--- config.mk ---
export PLATFORM = ihp-sg13g2
export DESIGN_NAME = sum_serial_ctrl
export DESIGN_NICKNAME = d
export VERILOG_FILES = /design/src/rtl/sum_pkg.sv /design/src/rtl/nibble_add4.sv /design/src/rtl/sum_serial_ctrl.sv
export SDC_FILE = /design/constraint.sdc
export NUM_CORES = 1
export LEC_CHECK = 0
export ABC_AREA = 1
export BUFFER_PORTS_ARGS = -buffer_cell sg13g2_buf_2
export CAP_MARGIN = 30
export CORE_ASPECT_RATIO = 1.75
export CORE_MARGIN = 20
export CORE_UTILIZATION = 53
export CTS_BUF_LIST = sg13g2_buf_8
export DETAILED_ROUTE_END_ITERATION = 8
export PLACE_DENSITY = 0.79
export SLEW_MARGIN = 20
export SYNTH_ARGS = -nofsm -noshare
export SYNTH_HDL_FRONTEND = slang
export SYNTH_SLANG_ARGS = --single-unit
--- constraint.sdc ---
create_clock -name clk -period 1 [get_ports clk]
set_input_delay 0.05 -clock clk [delete_from_list [all_inputs] [get_ports clk]]
set_output_delay 0.05 -clock clk [all_outputs]
set_load 0.05 [all_outputs]
--- src/rtl/sum_pkg.sv ---
// Shared types and constants for the nibble-serial adder.
// Holds the nibble width and the controller FSM state encoding.
package sum_pkg;

  localparam int NIBBLE_W = 4;

  typedef enum logic [1:0] {
    IDLE = 2'd0,
    RUN  = 2'd1,
    DONE = 2'd2
  } state_t;

  function automatic int cnt_width(input int nibbles);
    return $clog2(nibbles) + 1;
  endfunction

endpackage

--- src/rtl/nibble_add4.sv ---
// Combinational 4-bit adder with carry in/out.
// Ports: x, y (addends), ci (carry in), s (sum), co (carry out).
module nibble_add4
  import sum_pkg::*;
(
  input  logic [NIBBLE_W-1:0] x,
  input  logic [NIBBLE_W-1:0] y,
  input  logic                ci,
  output logic [NIBBLE_W-1:0] s,
  output logic                co
);

  logic [NIBBLE_W:0] t;

  assign t  = {1'b0, x} + {1'b0, y} + {{NIBBLE_W{1'b0}}, ci};
  assign s  = t[NIBBLE_W-1:0];
  assign co = t[NIBBLE_W];

endmodule

--- src/rtl/sum_serial_ctrl.sv ---
// Nibble-serial adder: one 4-bit adder summing W-bit operands LSB first.
// Ports: clk, rst_n, in_valid/in_ready/a/b, out_valid/out_ready/sum/cout, busy.
module sum_serial_ctrl
  import sum_pkg::*;
#(
  parameter int NIBBLES = 4
) (
  input  logic                        clk,
  input  logic                        rst_n,
  input  logic                        in_valid,
  output logic                        in_ready,
  input  logic [NIBBLE_W*NIBBLES-1:0] a,
  input  logic [NIBBLE_W*NIBBLES-1:0] b,
  output logic                        out_valid,
  input  logic                        out_ready,
  output logic [NIBBLE_W*NIBBLES-1:0] sum,
  output logic                        cout,
  output logic                        busy
);

  localparam int W  = NIBBLE_W * NIBBLES;
  localparam int CW = cnt_width(NIBBLES);
  localparam logic [CW-1:0] LAST = CW'(NIBBLES - 1);

  state_t               state;
  logic [W-1:0]         a_sh;
  logic [W-1:0]         b_sh;
  logic [W-1:0]         res;
  logic                 carry;
  logic [CW-1:0]        cnt;
  logic [NIBBLE_W-1:0]  nib;
  logic                 nco;
  logic [W-1:0]         res_nx;

  nibble_add4 u_add (
    .x  (a_sh[NIBBLE_W-1:0]),
    .y  (b_sh[NIBBLE_W-1:0]),
    .ci (carry),
    .s  (nib),
    .co (nco)
  );

  // New nibble enters at the top; after NIBBLES steps
  // the LSB nibble has reached bit 0.
  assign res_nx = (res >> NIBBLE_W)
                | (W'(nib) << (W - NIBBLE_W));

  assign sum = res;

  always_ff @(posedge clk or negedge rst_n) begin
    if (!rst_n) begin
      state     <= IDLE;
      a_sh      <= '0;
      b_sh      <= '0;
      res       <= '0;
      carry     <= 1'b0;
      cnt       <= '0;
      cout      <= 1'b0;
      in_ready  <= 1'b0;
      out_valid <= 1'b0;
      busy      <= 1'b0;
    end else begin
      case (state)
        IDLE: begin
          in_ready <= 1'b1;
          if (in_valid && in_ready) begin
            a_sh     <= a;
            b_sh     <= b;
            carry    <= 1'b0;
            cnt      <= '0;
            cout     <= 1'b0;
            in_ready <= 1'b0;
            busy     <= 1'b1;
            state    <= RUN;
          end
        end
        RUN: begin
          a_sh  <= a_sh >> NIBBLE_W;
          b_sh  <= b_sh >> NIBBLE_W;
          res   <= res_nx;
          carry <= nco;
          if (cnt == LAST) begin
            cout      <= nco;
            out_valid <= 1'b1;
            state     <= DONE;
          end else begin
            cnt <= cnt + CW'(1);
          end
        end
        DONE: begin
          if (out_ready) begin
            out_valid <= 1'b0;
            busy      <= 1'b0;
            in_ready  <= 1'b1;
            state     <= IDLE;
          end
        end
        default: begin
          in_ready  <= 1'b0;
          out_valid <= 1'b0;
          busy      <= 1'b0;
          state     <= IDLE;
        end
      endcase
    end
  end

endmodule

==> summary.md, run 1 <==
| Metric | Value |
|---|---|
| CTS Buffer Depth | 2 |
| Slew Limit Fails | 0 |
| Most frequent cell after synthesis | dfrbpq_1 |
| Cells after synthesis | 287 |
| Worst Path Class, Setup | flop to flop |
| Die H | 166 um |
| Die X | 112 um |
| Area after DPL | 5530 um^2 |
| Compound-Gate Fraction of Synth Area | 14.9% |
| H-tree Lvls | 4 |
| Top cells by count, synth | dfrbpq_1, o21ai_1, nand2_1, nor2_1, a21oi_1 |
| CTS Sinks | 58 |
| Fmax | 0.980 GHz |
| Worst-Skew Late Latency | 0.22 ns |
| Placer's final routability congestion estimate | 0.513 |
| Via Count | between 2k and 2.5k |
| Post-synth top area share | 59.6% |
| Syn. warnings | 1 |
| # setup viols final | 2 |
| Reg2Reg Setup Slack | -0.02 ns |
| IO Count | between 50 and 60 |
| Worst-margin pin slew | 0.236 ns |
| DRT Pass-1 Iters | 4 |
| Site Rows | 32 |
| WHS Path Cells | 3 |
| Number of antenna violations at the first check in global routing | 0 |
| Crit. End Element | flop |
| Unrepaired setup endpoints after global routing | yes |
| Multiplexer share of the synthesized area | 1.52% |
| Largest family of logic cells by synthesized area | simple AND/OR/NAND/NOR gates |
| Cts bufs inserted | 17 |
| Die ar. | 18500 um^2 |
| Critical path fanouts, max | 4 |
| Area delta synth->final | 33.2% |
| Final Instance Area | between 6000 and 7000 um^2 |
| Synthesized area | 4770 um^2 |
| Setup crit start kind | flop |
| Worst-path clk slew | about 0.03 ns |
| Mapped Nets | 323 |
| Layout Nets | between 400 and 500 |
| Footprint of the multi-input gates | 1750 um^2 |
| Final period util | 102% |
| Post-synthesis sequential area ratio | 59.6% |
| Final Skew | 0.00284 ns |
| Routed Antenna Nets | 0 |
| DR vias/cell | between 5 and 6 |
| Simple-gate area share of the yosys netlist | 16.6% |
| Clk root buf | buf_8 |
| Initial DRC Count | 183 |
| Hold Slack | 0.0166 ns |
| Vias in the first global route | 2292 |
| DRC violations left | 0 |
| Total Routing Usage GR | 7.07% |
| Share of cells above drive strength 1 | approximately 30% |
| First-pass GRT wire length | about 14000 um |
| Reg2reg path depth | 10 |
| HPWL after DPL | 6630 um |
| Yosys top cell by area | dfrbpq_1 |
| Starting Density | 55.1% |
| Routed length per placed instance | 21.6 um |
| FF/Latch Area | 2850 um^2 |
| Maximum number of pins on one net before global-route repair | 17 |
| Final setup margin | -0.0208 ns |
| Tapcell count | 0 |
| Wirelength, routed | 9090 um |
| Max-capacitance violation count | 0 |
| Main flop type after synthesis | dfrbpq_1 |
| Tmin final | 1.02 ns |
| Largest cells by area after synthesis | dfrbpq_1, o21ai_1, a21oi_1 |
| Slew headroom | 90.6% |
| Worst EP required | approximately 1.1 ns |
| Ant diodes | 0 |
| Post-Syn Area per Cell | 16.6 um^2 |
| Number of port buffers | 55 |
| Yosys reg bits | 58 |
| Hold Vio Cnt, Final | 0 |
| Total grt overflow | 0 |
| Core area | 8650 um^2 |
| Hold WC Path Type | input pin to flop |
| Status | finished, violations left |
| CTS tree | done |
| Xor and xnor area share after synthesis | between 2 and 2.5% |
| Failing checks | fanout limit, setup timing |
| Yosys cell types | 18 |
| Critical path data arrival time | 1.12 ns |
| Number of fillers in the final layout | 380 |
| Max-fanout violation count | 1 |
-- per-layer routing --
metal	track usage (%)	up-vias	routed length (um)
Metal5	0	-	7
Metal4	0	2	160
Metal3	9.59	34	3380
Metal2	20.2	1014	5540
Metal1	-	1240	-
-- sequential cells by signal (all words and copies together), names as in the netlist --
name and count:
cnt 3, state 2, b_sh 16, a_sh 16, out_valid 1, cout 1
in_ready 1, sum 16, busy 1, carry 1
-- worst paths after layout --
| kind | from | end |
|---|---|---|
| min in group asynchronous | rst_n | cnt[2] |
| setup / recovery | in_ready | cnt[1] |
| max in group asynchronous | rst_n | b_sh[6] |
| hold reg to reg | cnt[2] | cnt[2] |
| hold / removal | a[14] | a_sh[14] |
| setup reg to reg | in_ready | cnt[1] |
-- per-stage QoR --
stage          setup WS (ns)  setup TNS [ns]  utilization [%]  cells
2_1_floorplan        0.00708               0                -    287
3_3_place_gp          0.0244               0             63.9    373
3_5_place_dp         -0.0118         -0.0123             63.9    373
4_1_cts             -0.00297        -0.00297             70.4    404
5_1_grt              -0.0581          -0.613             73.4    420
6_report             -0.0208         -0.0281             73.4    420
-- worst max-delay path: stages, from the launching register on --
cell and delay [ns]:
dfrbpq_2 0.19, nand2_2 0.06, nand3_1 0.05, inv_1 0.06, nor2_2 0.15, inv_2 0.06, nor2_2 0.10, nor2_2 0.08
nor2_2 0.09, nor2_2 0.04, nor2_2 0.04
-- cell families (layout without fill, tap and decap cells) --
kind of cell	Yosys count	in the layout
multiplexers	4	4
buffers and inverters	38	171
XOR/XNOR	7	7
AO/OA/AOI/OAI	78	78
AND/OR/NAND/NOR	102	102
flip-flops	58	58
-- layout by cell type (no fill, tap or decap), types with 2 or more instances in the layout --
cell type / count
buf_2: 70
dfrbpq_1: 51
o21ai_1: 43
buf_1: 41
nor2_1: 35
a21oi_1: 32
nand2_1: 28
inv_1: 25
buf_8: 21
nand2b_1: 15
nand2_2: 12
nor2_2: 8
dfrbpq_2: 7
dlygate4sd3_1: 7
xnor2_1: 4
mux2_1: 4
inv_2: 3
xor2_1: 3
buf_4: 3
nand3_1: 2
a21oi_2: 2
-- cell type report --
type	instances	share of cell area, %
clock buffers	17	6.31
flip-flops and latches	58	44.9
inverters	23	2.14
repair buffers	125	18.6
clock inverters	6	0.514
multi-input cells	191	27.5
-- what timing repair did --
| action | CTS | global route |
|---|---|---|
| hold buffers | 7 | 0 |
| hold endpoints to repair | 7 | 0 |
| pin swaps | 1 | 9 |
| setup buffers | 1 | 16 |
| resized for setup | 2 | 40 |
| setup endpoints to repair | 6 | 49 |
Power of run 1 is not shown: default switching activity piles up to over one toggle a cycle in this logic, so the estimate is an artifact.
==> run 2, diff against run 1 <==
--- a/config.mk
+++ b/config.mk
@@ -8,10 +8,10 @@
 export ABC_AREA = 1
 export BUFFER_PORTS_ARGS = -buffer_cell sg13g2_buf_2
 export CAP_MARGIN = 30
-export CORE_ASPECT_RATIO = 1.75
+export CORE_ASPECT_RATIO = 0.5
 export CORE_MARGIN = 20
 export CORE_UTILIZATION = 53
-export CTS_BUF_LIST = sg13g2_buf_8
+export CTS_BUF_LIST = sg13g2_buf_4 sg13g2_buf_8
 export DETAILED_ROUTE_END_ITERATION = 8
 export PLACE_DENSITY = 0.79
 export SLEW_MARGIN = 20
==> summary.md, run 2 (synthesis results as in run 1) <==
| Metric | Value |
|---|---|
| Tmin final | 1.04 ns (+0.0159 ns) |
| Maximum number of pins on one net before global-route repair | 17 (unchanged) |
| Core area | 8610 um^2 (-0.52%) |
| Final period util | 104% (+1.6 points) |
| WHS Path Cells | 5 (+2) |
| Post-Place Cells | 370 (-0.80%) |
| Metal2 Routed Length | 5960 um (+7.6%) |
| Status | finished, violations left |
| Critical path data arrival time | 1.22 ns (+0.10 ns) |
| Total Routing Usage GR | 7.27% (+0.19 points) |
| Reg2Reg Setup Slack | -0.04 ns (-0.02 ns) |
| Total grt overflow | 0 (unchanged) |
| Area after DPL | 5520 um^2 (about the same) |
| Site Rows | 17 (-47%) |
| Crit. End Element | flop |
| Finished Layout Cells | 433 (+3.1%) |
| Reg2reg start | in_ready |
| Pwr/cell area | 1810 nW/um^2 |
| Combinational Power Share | between 40% and 50% |
| Metal3 WL | 3940 um (+17%) |
| Reg power frac | 43.0% |
| Worst-path clk slew | 0.03 ns (about the same) |
| Max-fanout violation count | 1 (unchanged) |
| Clk root buf | buf_4 |
| Die H | 107 um (-35%) |
| Die X | 174 um (+56%) |
| CTS tree | done |
| Hold WC Path Type | input pin to flop |
| Worst-Skew Late Latency | 0.33 ns (+0.11 ns) |
| First-pass GRT wire length | 15200 um (+10%) |
| Routed Antenna Nets | 0 (unchanged) |
| DRT Pass-1 Iters | 4 (unchanged) |
| Number of port buffers | 55 (unchanged) |
| IO Count | 56 (unchanged) |
| HPWL after DPL | 6810 um (+2.8%) |
| Wirelength, routed | 10400 um (+14%) |
| CTS Sinks | 58 (unchanged) |
| Ant diodes | 0 (unchanged) |
| DRC violations left | 0 (unchanged) |
| Slew headroom | 90.6% (about the same) |
| Final setup margin | -0.0367 ns (-0.0159 ns) |
| Clock share of power | between 15 and 20% |
| Max-capacitance violation count | 0 (unchanged) |
| Peak VDD IR | roughly 29000 uV |
| Hold endpoint | in_ready |
| Post-Route Setup TNS | -0.0367 ns (-0.00863 ns) |
| Failing checks | fanout limit, setup timing |
| Critical path fanouts, max | 8 (+4) |
| Routed length per placed instance | 24.0 um (+11%) |
| CTS Buffer Depth | 2 (unchanged) |
| Net Sw Frac | 34.0% |
| H-tree Lvls | 4 (unchanged) |
| Die ar. | 18600 um^2 (+0.87%) |
| Most frequent cells in the layout | buf_2, dfrbpq_1, o21ai_1 |
| Power, Total | 12.1 mW |
| # setup viols final | 1 (-1) |
| NetSw | 4.09 mW |
| Area delta synth->final | 39.9% |
| Internal | 7.96 mW |
| Cts bufs inserted | 17 (unchanged) |
| DR vias/cell | 5.76 (+5.6%) |
| Worst Path Class, Setup | flop to flop |
| Most common cell after layout, fill and taps aside | buf_2 |
| Via Count | 2494 (+8.9%) |
| Hold Vio Cnt, Final | 0 (unchanged) |
| Initial DRC Count | 105 (-43%) |
| Starting Density | 55.4% (+0.29 points) |
| WL Metal4 | 494 um (+210%) |
| Vias in the first global route | 2437 (+6.3%) |
| Final Instance Area | 6670 um^2 (+5.0%) |
| Worst EP required | 1.19 ns (+0.09 ns) |
| Number of antenna violations at the first check in global routing | 0 (unchanged) |
| Reg2reg path depth | 8 (-2) |
| R2r endpoint | a_sh[5] |
| Fmax | 0.965 GHz (-1.5%) |
| Worst-margin pin slew | 0.236 ns (-0.000132 ns) |
| Final Skew | 0.00351 ns (+0.000676 ns) |
| Unrepaired setup endpoints after global routing | yes |
| Hold Startpoint | in_valid |
| Pleak | 186 nW |
| Setup crit start kind | flop |
| Placer's final routability congestion estimate | 0.522 (+1.8%) |
| Share of cells above drive strength 1 | 29.1% (-1.1 points) |
| Tapcell count | 0 (unchanged) |
| Slew Limit Fails | 0 (unchanged) |
| Layout Nets | 465 (+2.9%) |
run 2: worst max-delay path by stage:
stage	from	to	depth (start not counted)
after floorplan	in_ready	cnt[1]	9
after global placement	state[0]	b_sh[4]	7
after detailed placement	a_sh[0]	cout	10
after CTS	a_sh[0]	cout	10
after global routing	state[1]	a_sh[5]	8
final	in_ready	a_sh[5]	8
run 2: timing repair:
item / in CTS / in global routing
endpoints found under the hold margin: 35 / 0
setup buffers: 2 / 4
endpoints found under the setup margin: 26 / 40
cloned: 0 / 0
pin swaps: 2 / 6
hold buffers: 34 / 0
gates resized for setup: 11 / 26
run 2: power by group through the flow:
| stage | registers [mW] | logic (mW) | clock network (mW) |
|---|---|---|---|
| 4_1_cts | 5.14 | 4.58 | 1.92 |
| 5_1_grt | 5.26 | 5.43 | 2.02 |
| 3_3_place_gp | 5.11 | 4.14 | 0 |
| 6_report | 5.18 | 4.97 | 1.90 |
| 3_5_place_dp | 5.15 | 4.36 | 0 |
| 2_1_floorplan | 5.70 | 2.42 | 0 |
run 2: through the flow:
stage | worst slack, ns | util [%] | hold slack, ns
after floorplan | 0.00708 | - | 0.147
after global placement | 0.0358 | 64.2 | 0.217
after detailed placement | -0.0395 | 64.2 | 0.221
after global routing | -0.0924 | 77.5 | 0.0810
final | -0.0367 | 77.5 | 0.0925
after CTS | 0.0107 | 76.1 | 0.0251
run 2: critical path, stage by stage, from the launching register on:
cell	delay (ns)
dfrbpq_2	0.21
nand2_2	0.06
nand3_1	0.07
inv_2	0.05
nor2_2	0.09
buf_4	0.14
buf_4	0.12
nor2_1	0.05
a21oi_1	0.11
run 2: metal layers:
layer | share of wire, % | vias up | track usage (%)
Metal5 | 0 | - | 0
Metal1 | - | 1261 | -
Metal3 | 38 | 90 | 9.68
Metal4 | 4.8 | 0 | 0.129
Metal2 | 57 | 1143 | 21.1
run 2: area by class of cell:
type	count	area (um^2)
flip-flops and latches	58	2850
inverters	23	134
repair buffers	138	1530
clock inverters	6	32.7
clock buffers	17	392
fillers	317	1930
multi-input cells	191	1740
No activity file was read; power rests on OpenSTA's default activity.
==> run 3, diff against run 2 <==
--- a/config.mk
+++ b/config.mk
@@ -11,7 +11,6 @@
 export CORE_ASPECT_RATIO = 0.5
 export CORE_MARGIN = 20
 export CORE_UTILIZATION = 53
-export CTS_BUF_LIST = sg13g2_buf_4 sg13g2_buf_8
 export DETAILED_ROUTE_END_ITERATION = 8
 export PLACE_DENSITY = 0.79
 export SLEW_MARGIN = 20
==> constraint.sdc (replaced) <==
create_clock -name clk -period 1.32 [get_ports clk]
set_input_delay 0.066 -clock clk [delete_from_list [all_inputs] [get_ports clk]]
set_output_delay 0.066 -clock clk [all_outputs]
set_load 0.05 [all_outputs]
==> summary.md, run 3 (synthesis results as in run 1) <==
| Metric | Value |
|---|---|
| IO Count | 56 (unchanged) |
| Setup crit start kind | flop |
| Starting Density | 55.4% (unchanged) |
| Layout Nets | 454 (-2.4%) |
| Tapcell count | 0 (unchanged) |
| Site Rows | 17 (unchanged) |
| Wirelength, routed | 9590 um (-7.7%) |
| Routed length per placed instance | 22.7 um (-5.3%) |
| Final Instance Area | 6410 um^2 (-3.9%) |
| Worst-Skew Late Latency | 0.33 ns (about the same) |
| Number of fillers in the final layout | 355 (+12%) |
| Cts bufs inserted | 17 (unchanged) |
| Worst-path clk slew | 0.03 ns (about the same) |
| Hold WC Path Type | input pin to flop |
| Post-Route Setup TNS | 0 ns (+0.0367 ns) |
| Vias in the first global route | 2401 (-1.5%) |
| Number of port buffers | 55 (unchanged) |
| Busiest grt layer | Metal2 |
| Worst Path Class, Setup | flop to flop |
| Failing checks | fanout limit |
| Final Util | 74.5% (-3.0 points) |
| Final period util | 93.7% (-9.9 points) |
| Power, Total | 8.62 mW (-28%) |
| Worst EP required | 1.52 ns (+0.33 ns) |
| Share of cells above drive strength 1 | 19.9% (-9.2 points) |
| Post-Place Cells | 365 (-1.4%) |
| Most frequent cells in the layout | buf_2, dfrbpq_1, o21ai_1 |
| Routed Antenna Nets | 0 (unchanged) |
| Max-fanout violation count | 1 (unchanged) |
| Max-capacitance violation count | 0 (unchanged) |
| HPWL after DPL | 6590 um (-3.2%) |
| Area delta synth->final | 34.4% |
| Clk root buf | buf_4 |
| Number of antenna violations at the first check in global routing | 0 (unchanged) |
| Slew Limit Fails | 0 (unchanged) |
| Critical path data arrival time | 1.44 ns (+0.22 ns) |
| Fmax | 0.808 GHz (-16%) |
| CTS Sinks | 58 (unchanged) |
| Peak VDD IR | 12800 uV (-55%) |
| First-pass GRT wire length | 15100 um (-0.43%) |
| DR vias/cell | 5.70 (-1.0%) |
| DRC violations left | 0 (unchanged) |
| Core area | 8610 um^2 (unchanged) |
| Worst path cell trace | inv_1, nor2_1, buf_2, buf_1, nand2b_1, o21ai_1, a21oi_1 |
| Initial DRC Count | 73 (-30%) |
| Critical-path top delay cell | dfrbpq_1 |
| Die X | 174 um (unchanged) |
| Worst path max stage delay | 0.21 ns (about the same) |
| Die ar. | 18600 um^2 (unchanged) |
| Maximum number of pins on one net before global-route repair | 17 (unchanged) |
| Area after DPL | 5430 um^2 (-1.7%) |
| Worst-margin pin slew | 0.248 ns (+0.0121 ns) |
| GR Util Metal2 | 20.1% (-1.0 points) |
| Pleak | 194 nW (+4.2%) |
| Tmin final | 1.24 ns (+0.201 ns) |
| Status | finished, violations left |
| Unrepaired setup endpoints after global routing | no |
| CTS Buffer Depth | 2 (unchanged) |
| Total Routing Usage GR | 7.21% (-0.054 points) |
| Critical path fanouts, max | 8 (unchanged) |
| Metal4 Track Usage GR | 0.232% (+0.10 points) |
| Slew headroom | 90.1% (-0.48 points) |
| Pwr/cell area | 1340 nW/um^2 (-26%) |
| # setup viols final | 0 (-1) |
| H-tree Lvls | 4 (unchanged) |
| Placer's final routability congestion estimate | 0.530 (+1.5%) |
| Crit. End Element | flop |
| Finished Layout Cells | 422 (-2.5%) |
| Final Skew | 0.00790 ns (+0.00439 ns) |
| CTS tree | done |
| DRT Pass-1 Iters | 4 (unchanged) |
| Die H | 107 um (unchanged) |
| Most common cell after layout, fill and taps aside | buf_2 |
| Ant diodes | 0 (unchanged) |
| Via Count | 2406 (-3.5%) |
| Hold Vio Cnt, Final | 0 (unchanged) |
| Metal3 Use GR | 10.2% (+0.48 points) |
| Total grt overflow | 0 (unchanged) |
==> run 3: cell types whose count changed in the layout (fill, tap and decap cells not counted), moves of 3 or more <==
cell | previous run | this run
dfrbpq_1 | 53 | 58
nor2_1 | 36 | 39
buf_1 | 24 | 31
dfrbpq_2 | 5 | 0
buf_4 | 6 | 1
buf_2 | 72 | 62
nand2_1 | 26 | 40
nor2_2 | 7 | 4
nand2_2 | 14 | 0
buf_8 | 19 | 16
==> run 3: path summary, 6_finish.rpt <==
| path | startpoint | to | slack (ns) | cells after the start |
|---|---|---|---|---|
| max | state[0] | a_sh[5] | 0.08 | 7 |
| min | in_valid | in_ready | 0.11 | 4 |
| max reg2reg | state[0] | a_sh[5] | 0.08 | 7 |
| min reg2reg | out_valid | out_valid | 0.29 | 2 |
| max in group asynchronous | rst_n | b_sh[9] | 0.48 | 4 |
| min in group asynchronous | rst_n | sum[15] | 0.28 | 2 |
==> run 3: metrics by stage <==
| stage | setup WS [ns] | hold slack, ns |
|---|---|---|
| floorplan | 0.239 | 0.163 |
| global route | 0.0294 | 0.0993 |
| detailed placement | 0.217 | 0.235 |
| finish | 0.0827 | 0.113 |
| global placement | 0.226 | 0.231 |
| CTS | 0.148 | 0.103 |
==> run 3: metal layers <==
layer	part of all wire [%]	routed length, um
Metal4	2.0	193
Metal3	40	3790
Metal5	0	0
Metal2	58	5610
==> run 3: area by class of cell <==
class                           count  area, um^2  share of cell area [%]
Multi-Input combinational cell    191        1680                    26.1
Inverter                           23         127                    1.98
Sequential cell                    58        2840                    44.3
Clock buffer                       17         392                    6.11
Clock inverter                      6        32.7                   0.509
Timing Repair Buffer              127        1340                    20.9
==> run 3: critical path: cells and delay by family, from the launching register on <==
family          cells  cell delay [ns]
flops               1             0.21
compound gates      2             0.18
simple gates        2             0.27
buf+inv             3             0.46
==> run 3: power by group <==
| group | switching (mW) | internal (mW) | total, mW |
|---|---|---|---|
| Clock | 0.504 | 0.924 | 1.43 |
| Combinational | 2.10 | 1.19 | 3.29 |
| Sequential | 0.297 | 3.61 | 3.90 |
==> run 3: what timing repair did <==
action	CTS	global route
hold buffers	34	0
resized for setup	0	1
hold endpoints to repair	35	0
setup buffers	0	0
setup endpoints to repair	0	1
